--- src/rtl/op_unit_pipe.sv ---
// op_unit_pipe: two-stage streaming op selector with a running accumulator.
// Stage 1 latches the operand and op code. Stage 2 computes the result and
// holds it until the consumer takes it. The accumulator is committed only on
// the stage-1 -> stage-2 move, so a stalled op can never add twice.
module op_unit_pipe #(
  parameter int WIDTH = 8
) (
  input  logic             clk,
  input  logic             rst_n,
  input  logic             in_valid,
  output logic             in_ready,
  input  logic [WIDTH-1:0] a,
  input  logic [2:0]       sel,
  output logic             out_valid,
  input  logic             out_ready,
  output logic [WIDTH-1:0] out,
  output logic             acc_ovf,
  output logic             op_err
);

  localparam int H = WIDTH / 2;

  localparam logic [2:0] OP_ADDH   = 3'd0;
  localparam logic [2:0] OP_ODD    = 3'd1;
  localparam logic [2:0] OP_DIV4   = 3'd2;
  localparam logic [2:0] OP_NEG    = 3'd3;
  localparam logic [2:0] OP_ACC    = 3'd4;
  localparam logic [2:0] OP_ACCCLR = 3'd5;
  localparam logic [2:0] OP_PASS   = 3'd6;

  logic             r_s1_valid;
  logic [WIDTH-1:0] r_s1_a;
  logic [2:0]       r_s1_sel;
  logic             r_out_valid;
  logic [WIDTH-1:0] r_out;
  logic             r_op_err;
  logic [WIDTH-1:0] r_acc;
  logic             r_acc_ovf;

  logic             w_adv2;
  logic             w_in_fire;
  logic             w_move;
  logic [H:0]       w_addh;
  logic [WIDTH:0]   w_sum;
  logic [WIDTH-1:0] w_res;
  logic             w_err;
  logic [WIDTH-1:0] w_acc_nxt;
  logic             w_ovf_nxt;

  // Stage 2 can take new data when empty or being drained this cycle.
  assign w_adv2    = !r_out_valid || out_ready;
  assign in_ready  = !r_s1_valid || w_adv2;
  assign w_in_fire = in_valid && in_ready;
  assign w_move    = r_s1_valid && w_adv2;

  assign w_addh = {1'b0, r_s1_a[H-1:0]} + {1'b0, r_s1_a[WIDTH-1:H]};
  assign w_sum  = {1'b0, r_acc} + {1'b0, r_s1_a};

  assign out_valid = r_out_valid;
  assign out       = r_out;
  assign op_err    = r_op_err;
  assign acc_ovf   = r_acc_ovf;

  // Result and next accumulator state for the op sitting in stage 1.
  always_comb begin
    w_res     = '0;
    w_err     = 1'b0;
    w_acc_nxt = r_acc;
    w_ovf_nxt = r_acc_ovf;
    case (r_s1_sel)
      OP_ADDH: w_res = WIDTH'(w_addh);
      OP_ODD:  w_res = WIDTH'(r_s1_a[0]);
      OP_DIV4: w_res = r_s1_a >> 2;
      OP_NEG:  w_res = '0 - r_s1_a;
      OP_ACC: begin
        w_acc_nxt = w_sum[WIDTH-1:0];
        w_ovf_nxt = r_acc_ovf | w_sum[WIDTH];
        w_res     = w_sum[WIDTH-1:0];
      end
      OP_ACCCLR: begin
        w_res     = r_acc;
        w_acc_nxt = '0;
        w_ovf_nxt = 1'b0;
      end
      OP_PASS: w_res = r_s1_a;
      default: w_err = 1'b1;
    endcase
  end

  // Stage 1: capture on input transfer, empty when handed to stage 2.
  always_ff @(posedge clk or negedge rst_n) begin
    if (!rst_n) begin
      r_s1_valid <= 1'b0;
      r_s1_a     <= '0;
      r_s1_sel   <= '0;
    end else if (w_in_fire) begin
      r_s1_valid <= 1'b1;
      r_s1_a     <= a;
      r_s1_sel   <= sel;
    end else if (w_move) begin
      r_s1_valid <= 1'b0;
    end
  end

  // Stage 2: load result on move, hold it while the consumer stalls.
  always_ff @(posedge clk or negedge rst_n) begin
    if (!rst_n) begin
      r_out_valid <= 1'b0;
      r_out       <= '0;
      r_op_err    <= 1'b0;
    end else if (w_move) begin
      r_out_valid <= 1'b1;
      r_out       <= w_res;
      r_op_err    <= w_err;
    end else if (r_out_valid && out_ready) begin
      r_out_valid <= 1'b0;
    end
  end

  // Accumulator commits exactly once, when its op enters stage 2.
  always_ff @(posedge clk or negedge rst_n) begin
    if (!rst_n) begin
      r_acc     <= '0;
      r_acc_ovf <= 1'b0;
    end else if (w_move) begin
      r_acc     <= w_acc_nxt;
      r_acc_ovf <= w_ovf_nxt;
    end
  end

endmodule

--- config.mk ---
export PLATFORM = ihp-sg13g2
export DESIGN_NAME = op_unit_pipe
export DESIGN_NICKNAME = d
export VERILOG_FILES = /design/src/rtl/op_unit_pipe.sv
export SDC_FILE = /design/constraint.sdc
export NUM_CORES = 1
export LEC_CHECK = 0
export BUFFER_PORTS_ARGS = -buffer_cell sg13g2_buf_2
export CAP_MARGIN = 10
export CORE_UTILIZATION = 40
export DETAILED_ROUTE_END_ITERATION = 16
export PLACE_DENSITY_LB_ADDON = 0.3
export SYNTH_ARGS = -nofsm -noshare
export SYNTH_HDL_FRONTEND = slang
export SYNTH_SLANG_ARGS = --single-unit
--- constraint.sdc ---
create_clock -name clk -period 3.3 [get_ports clk]
set_clock_uncertainty 0.15 [all_clocks]
set_input_delay 0.495 -clock clk [delete_from_list [all_inputs] [get_ports clk]]
set_output_delay 0.495 -clock clk [all_outputs]
set_load 0.01 [all_outputs]
==> qor.yml, run 1 <==
timing:
  fanout_violations: 0
  worst_slack_ps: 1530
  timing.fmax_mhz: 564
  rsz0062_at_grt: "false"
  setup_viol: 0
  slew_headroom: 0.879
  slew_violations: 0
  hold_violations: 0
  finalCriticalPeriod_ps: 1770
  whs_ps: 133
  worst_pin_slew_ps: 302
  setup_tns_ps: 0
  fin_crit_sh: 0.537
worst_setup_path:
  slowest_delay_ps: 290
  crit_path_start_kind: "flip-flop"
  critPathCaptureType: "flip-flop"
  slowest_stage: "a221oi_1"
  r2r_setup_slack_ps: 1530
  cp_top_family: "simple AND/OR/NAND/NOR gates"
  r2r-end: "out[6]"
  critPathKind: "flip-flop to flip-flop"
  path_depth: 8
  r2r_cells: 8
  r2r-start: "r_s1_a[2]"
  cp-startpoint: "r_s1_a[2]"
  cp_max_fo: 8
  crit_arrival_ps: 1720
  endpoint: "out[6]"
  worstPathRequired_ps: 3250
  cp_num_buf_inv: 1
  crit_chain: "buf_1 > a22oi_1 > nand2b_1 > a221oi_1 > nor3_1 > nand3b_1 > and3_1 > nor3_2"
clocking:
  cts_sinks: 31
  ctsHtreeMaxLevel: 3
  numCtsBuffers: 9
  cts_hold_buf: 0
  cts_buffer_depth: 2
  clkTransAtPathRegs_ps: 40
  cts-resized-gates: 0
  cts_setup_buffers: 0
  root_buffer: "buf_4"
  clk_latency_ps: 220
  cts_tree: "done"
detailed_routing:
  drtPass1Iterations: 4
  drt_wl_total_um: 8070
  vias_per_cell: 6.17
  drtIter0Drc: 131
  vias: 2074
  antenna_left: 0
  drc: 0
  wire_per_inst_um: 24.0
global_routing:
  grt_max_degree: 9
  grt_pass1_vias: 2116
  grtUsageTotal: 0.0617
  antenna_found_initial: 0
  grt_pass1_wl_um: 13300
  gr-total-overflow: 0
final_layout:
  mostFrequentLayoutCells: "o21ai_1 (36), dfrbpq_1 (31), buf_1 (30), nand2_1 (26), buf_2 (26)"
  drive_gt1_frac: 0.107
  design_area_sq_um: 4560
  fin_nets: 352
  finalNonFillerCells: 336
  final_common_cell: "o21ai_1"
  syn_to_final_growth_pct: 9.73
  diodes: 0
floorplan:
  core-area_sq_um: 9950
  tapcell.inserted: 0
  die_h_um: 137
  die_area_sq_um: 18800
  die_w_um: 137
  row_count: 26
  start_util: 0.418
  ios: 27
yosys:
  syn_area_per_cell_sq_um: 14.2
  syn_inst: 292
  synth_warnings: 1
  synth.distinct_cells: 29
  synth_seq_cells: 31
  synth_area_sq_um: 4160
  ys_seq_area_frac: 0.365
  synth_fp_nets: 307
  synth_top_flop_cell: "dfrbpq_1"
place:
  io_buffers: 26
  place_ws_ps: 1540
  place_area_sq_um: 4430
  hpwl_um: 6390
  dp.cells: 326
  globalplace.congestion: 0.503
min_path:
  hold_class: "flip-flop to flip-flop"
run:
  maxCapViolations: 0
power:
  powerDensity_nw_per_um2: 304
  ir_drop_uv: 2910
  power_leakage_nw: 352
status:
  status: "finished, final reports clean"
## power by group
part	switching [W]	internal [W]
sequential	0.0000823	0.000641
combinational	0.000262	0.000212
clock	0.0000889	0.000100
## tightest hold or removal path, delay by kind of cell, from the launching register on
family	cells	cell delay [ps]
and+or+nand+nor	1	30
DFF	1	180
AOI/OAI and AO/OA	1	40
## metrics by stage
step | total power (W) | utilization
2_1_floorplan | 0.00107 | -
3_3_place_gp | 0.00120 | 0.445
3_5_place_dp | 0.00120 | 0.445
4_1_cts | 0.00139 | 0.458
5_1_grt | 0.00148 | 0.458
6_report | 0.00139 | 0.458
## registers in the layout, indices dropped and copies added, names as in the netlist
signal	flops
out	8
r_s1_valid	1
r_s1_a	8
out_valid	1
acc_ovf	1
r_acc	8
op_err	1
r_s1_sel	3
## cell usage after synthesis (4+ instances only)
cell type  number  area, sq um
xor2_1          6         87.1
a21o_1         12          152
a22oi_1        14          152
nand3b_1        4         50.8
nor2b_1         7         63.5
buf_1          16          116
buf_2           5         45.4
nand2_1        26          189
nor2_1         19          138
nor3_1          9         81.6
and3_1          4         50.8
nand2b_1       13          118
nand3_1         5         45.4
or3_1           4         50.8
inv_1          11         59.9
and2_1          8         72.6
xnor2_1        17          247
a21oi_1        16          145
dfrbpq_1       31         1520
o21ai_1        36          327
mux2_1         13          236
## worst min-delay path by stage
stage | startpoint | endpoint | slack [ps] | cells past startpoint
floorplan | r_s1_valid | out_valid | 130 | 1
detailed placement | op_err | op_err | 130 | 2
CTS | op_err | op_err | 140 | 2
global placement | out[1] | out[1] | 120 | 2
global route | out[1] | out[1] | 150 | 2
finish | op_err | op_err | 130 | 2
## area by class of cell
cell class | count | area [sq um]
clock inverter | 1 | 5.44
clock buffer | 9 | 131
sequential | 31 | 1520
timing repair buffer | 56 | 454
fill | 639 | 5390
inverter | 11 | 59.9
multi-input combinational | 228 | 2400
## layer usage
metal   wire [um]  up-vias  global-route usage
Metal4        140        0            0.000735
Metal1          -     1127                   -
Metal2       4180      913               0.151
Metal5          0        -                   0
Metal3       3750       34               0.101
## logic make-up after synthesis
kind of cell           count (synthesis)  synth area share
flip-flops                            31             0.365
AO/OA/AOI/OAI                         81             0.197
multiplexers                          13            0.0567
XOR/XNOR                              23            0.0803
AND/OR/NAND/NOR                      111             0.242
buffers and inverters                 33            0.0589
Note: power is estimated with default switching activity, not from simulation.
==> run 2, diff against run 1 <==
==> constraint.sdc (replaced) <==
create_clock -name clk -period 1.9 [get_ports clk]
set_clock_uncertainty 0.15 [all_clocks]
set_input_delay 0.285 -clock clk [delete_from_list [all_inputs] [get_ports clk]]
set_output_delay 0.285 -clock clk [all_outputs]
set_load 0.01 [all_outputs]
==> run 2 against run 1 <==
Compared with the run above: register-to-register slack got worse by 1300 ps; highest routed layer is now Metal5; critical endpoint unchanged; cell area increased by 0.40%; non-clock buffer count rose by 2; largest cell class unchanged; wire length is 2.5% higher.
==> qor.yml, run 2 (synthesis results as in run 1) <==
power:
  p_seq_frac: 0.519
  ir_drop_uv: 4700
  switching_share: 0.311
  cellInternalPower_w: 0.00166
  power_leakage_nw: 353
  switchingPower_w: 0.000749
  power_frac_comb: 0.343
  powerDensity_nw_per_um2: 525
  clock_power_share: 0.138
place:
  io_buffers: 26
  globalplace.congestion: 0.482
  place_ws_ps: 297
  hpwl_um: 6580
  dp.cells: 328
status:
  status: "finished, final reports clean"
global_routing:
  gr-total-overflow: 0
  grt_max_degree: 9
  antenna_found_initial: 0
  grtUsageTotal: 0.0637
  grt_pass1_vias: 2219
  grt_pass1_wl_um: 13600
min_path:
  holdCritStartpoint: "in_valid"
  whs_path_depth: 2
  min_to: "r_s1_valid"
  hold_class: "primary input to flip-flop"
timing:
  slew_violations: 0
  slew_headroom: 0.889
  timing.fmax_mhz: 615
  hold_violations: 0
  setup_tns_ps: 0
  fin_crit_sh: 0.856
  finalCriticalPeriod_ps: 1630
  setup_viol: 0
  rsz0062_at_grt: "false"
  worst_slack_ps: 274
  worst_pin_slew_ps: 277
  fanout_violations: 0
floorplan:
  core-area_sq_um: 9950
  ios: 27
  die_h_um: 137
  row_count: 26
  die_area_sq_um: 18800
  start_util: 0.418
  tapcell.inserted: 0
  die_w_um: 137
detailed_routing:
  vias_per_cell: 6.48
  wire_per_inst_um: 24.5
  drc: 0
  drtPass1Iterations: 4
  antenna_left: 0
  drtIter0Drc: 115
  vias: 2190
  metal3_length_um: 3890
  drt_wl_total_um: 8270
  dr_wl_metal4_um: 462
  metal2_length_um: 3900
worst_setup_path:
  crit_path_start_kind: "flip-flop"
  cp_max_fo: 5
  r2r-end: "out[6]"
  critPathKind: "flip-flop to flip-flop"
  r2r-start: "r_s1_a[0]"
  worstPathRequired_ps: 1850
  r2r_setup_slack_ps: 270
  critPathCaptureType: "flip-flop"
  r2r_cells: 8
  crit_arrival_ps: 1580
clocking:
  cts_setup_buffers: 0
  cts-resized-gates: 0
  root_buffer: "buf_4"
  cts_hold_buf: 0
  cts_tree: "done"
  ctsHtreeMaxLevel: 3
  cts_sinks: 31
  numCtsBuffers: 9
  clkTransAtPathRegs_ps: 40
  clk_latency_ps: 230
  cts_buffer_depth: 2
final_layout:
  diodes: 0
  final_common_cell: "o21ai_1"
  finalNonFillerCells: 338
  multi_input_area_sq_um: 2400
  fin_nets: 354
  nFillCells: 621
  final-seq-area_sq_um: 1520
  syn_to_final_growth_pct: 10.2
  drive_gt1_frac: 0.112
  mostFrequentLayoutCells: "o21ai_1 (36), dfrbpq_1 (31), buf_1 (30), buf_2 (28), nand2_1 (26)"
run:
  maxCapViolations: 0
==> run 2: changes by cell type in the layout (fill, tap and decap cells not counted), sizes merged <==
cell	previous run	this run
buf	65	67
==> run 2: area by class of cell <==
class                   count  share of cell area
flip-flops and latches     31               0.331
clock inverters             1             0.00119
inverters                  11              0.0131
clock buffers               9              0.0285
repair buffers             58               0.103
multi-input cells         228               0.523
==> run 2: power by group through the flow <==
stage | logic [W] | clock network (W) | registers (W)
2_1_floorplan | 0.000650 | 0 | 0.00120
3_3_place_gp | 0.000814 | 0 | 0.00126
3_5_place_dp | 0.000824 | 0 | 0.00126
4_1_cts | 0.000827 | 0.000341 | 0.00125
5_1_grt | 0.000925 | 0.000374 | 0.00127
6_report | 0.000825 | 0.000331 | 0.00125
==> run 2: worst max-delay path by stage <==
stage | start | endpoint | cells after the start
floorplan | r_acc[4] | r_acc[5] | 8
global placement | r_s1_a[0] | out[6] | 8
detailed placement | r_s1_a[0] | out[6] | 8
CTS | r_s1_a[0] | out[6] | 8
global route | r_s1_a[0] | out[6] | 8
finish | r_s1_a[0] | out[6] | 8
==> run 2: routing by layer <==
layer | vias up | global-route usage | share of wire
Metal5 | - | 0 | 0.0022
Metal4 | 4 | 0 | 0.056
Metal3 | 81 | 0.103 | 0.47
Metal2 | 977 | 0.158 | 0.47
Metal1 | 1128 | - | -
==> run 2: stage by stage <==
stage               hold WS, ps  cell area (sq um)  utilization  total power [W]
finish                     78.2               4580        0.460          0.00241
floorplan                   133               4160            -          0.00186
CTS                        68.7               4580        0.460          0.00242
detailed placement          127               4450        0.447          0.00208
global route               57.1               4580        0.460          0.00257
global placement            122               4450        0.447          0.00207
==> run 2: critical path: stages (launching register included) <==
cell and delay [ps]:
dfrbpq_1 200, buf_1 120, nand2_1 120, nor2_1 60
a221oi_1 280, nor3_1 110, nand3b_1 230, and3_1 160
nor3_2 80
==> run 3, diff against run 2 <==
--- a/config.mk
+++ b/config.mk
@@ -8,8 +8,9 @@
 export BUFFER_PORTS_ARGS = -buffer_cell sg13g2_buf_2
 export CAP_MARGIN = 10
 export CORE_UTILIZATION = 40
+export CTS_BUF_LIST = sg13g2_buf_4 sg13g2_buf_8
 export DETAILED_ROUTE_END_ITERATION = 16
-export PLACE_DENSITY_LB_ADDON = 0.3
+export PLACE_DENSITY = 0.67
 export SYNTH_ARGS = -nofsm -noshare
 export SYNTH_HDL_FRONTEND = slang
 export SYNTH_SLANG_ARGS = --single-unit
==> run 3 against run 2 <==
Compared with the run above: non-clock buffer count is 2 higher; first-iteration DRC count decreased by 17%; worst setup slack better by 47 ps; critical endpoint unchanged; via count fell by 0.82%; combinational power is 2% higher; final cell count increased by 0.59%; wire length is 3.1% higher; highest routed layer is now Metal4.
==> qor.yml, run 3 (synthesis results as in run 1) <==
timing:
  fanout_violations: 0
  slew_headroom: 0.862
  hold_violations: 0
  setup_viol: 0
  timing.fmax_mhz: 634
  rsz0062_at_grt: "false"
  worst_pin_slew_ps: 346
  fin_crit_sh: 0.831
  slew_violations: 0
  setup_tns_ps: 0
  finalCriticalPeriod_ps: 1580
floorplan:
  ios: 27
  row_count: 26
  die_h_um: 137
  die_area_sq_um: 18800
  core-area_sq_um: 9950
  start_util: 0.418
  die_w_um: 137
  tapcell.inserted: 0
final_layout:
  diodes: 0
  multi_input_area_sq_um: 2400
  syn_to_final_growth_pct: 10.5
  design_area_sq_um: 4600
  nFillCells: 636
  final-seq-area_sq_um: 1520
  fin_nets: 356
  finalNonFillerCells: 340
  drive_gt1_frac: 0.112
  final_common_cell: "o21ai_1"
  mostFrequentLayoutCells: "o21ai_1 (36), buf_1 (32), dfrbpq_1 (31), buf_2 (28), nand2_1 (26)"
clocking:
  cts_setup_buffers: 0
  cts_hold_buf: 0
  cts-resized-gates: 0
  cts_tree: "done"
  ctsHtreeMaxLevel: 3
  clk_latency_ps: 220
  clkTransAtPathRegs_ps: 40
  cts_buffer_depth: 2
  numCtsBuffers: 9
  root_buffer: "buf_4"
  cts_sinks: 31
worst_setup_path:
  critPathCaptureType: "flip-flop"
  crit_arrival_ps: 1530
  cp_top_family: "simple AND/OR/NAND/NOR gates"
  worstPathRequired_ps: 1850
  cp_num_buf_inv: 0
  cp_max_fo: 8
  slowest_delay_ps: 320
  critPathKind: "flip-flop to flip-flop"
  crit_path_start_kind: "flip-flop"
  crit_chain: "a22oi_1 > nand2b_1 > a221oi_1 > nor3_1 > nand3b_1 > and3_1 > nor3_2"
  slowest_stage: "a221oi_1"
run:
  maxCapViolations: 0
global_routing:
  grt_pass1_wl_um: 13900
  antenna_found_initial: 0
  grt_pass1_vias: 2196
  gr-total-overflow: 0
  grt_max_degree: 9
  grtUsageTotal: 0.0648
detailed_routing:
  drt_wl_total_um: 8520
  wire_per_inst_um: 25.1
  drtIter0Drc: 96
  antenna_left: 0
  drtPass1Iterations: 4
  vias: 2172
  drc: 0
  vias_per_cell: 6.39
min_path:
  hold_class: "primary input to flip-flop"
place:
  io_buffers: 26
  globalplace.congestion: 0.485
  place_area_sq_um: 4460
  dp.cells: 330
  hpwl_um: 6810
power:
  powerDensity_nw_per_um2: 528
  ir_drop_uv: 4210
  power_leakage_nw: 349
status:
  status: "finished, final reports clean"
[run 3: cell types whose count changed in the layout (fill, tap and decap cells not counted), sizes merged]
cell / delta
buf: +2
[run 3: routing by layer]
metal | track usage | up-vias | part of all wire | wire length [um]
Metal4 | 0 | 0 | 0.042 | 361
Metal2 | 0.168 | 959 | 0.51 | 4370
Metal3 | 0.0992 | 75 | 0.44 | 3790
Metal1 | - | 1138 | - | -
Metal5 | 0 | - | 0 | 0
[run 3: where the power goes]
part | switching [W] | internal [W]
registers | 0.000136 | 0.00111
logic | 0.000471 | 0.000372
clock network | 0.000159 | 0.000174
total | 0.000766 | 0.00166
[run 3: layout make-up]
cell class              count  area share
clock buffers               9      0.0284
clock inverters             1     0.00118
inverters                  11      0.0130
multi-input cells         228       0.521
flip-flops and latches     31       0.330
repair buffers             60       0.106
[run 3: stage by stage]
step	setup slack, ps	utilization	hold slack [ps]	power, W
5_1_grt	170	0.462	68.4	0.00258
4_1_cts	319	0.462	84.9	0.00244
2_1_floorplan	536	-	133	0.00186
3_5_place_dp	321	0.448	128	0.00210
3_3_place_gp	330	0.448	123	0.00208
6_report	322	0.462	94.6	0.00243
[run 3: final timing paths]
path	from	end	slack, ps	cells after the start
setup / recovery	r_acc[4]	out[6]	320	7
hold / removal	in_valid	r_s1_valid	90	2
setup reg to reg	r_acc[4]	out[6]	320	7
hold reg to reg	out[0]	out[0]	140	2
max in group asynchronous	rst_n	r_acc[6]	1120	2
min in group asynchronous	rst_n	r_s1_sel[2]	140	1
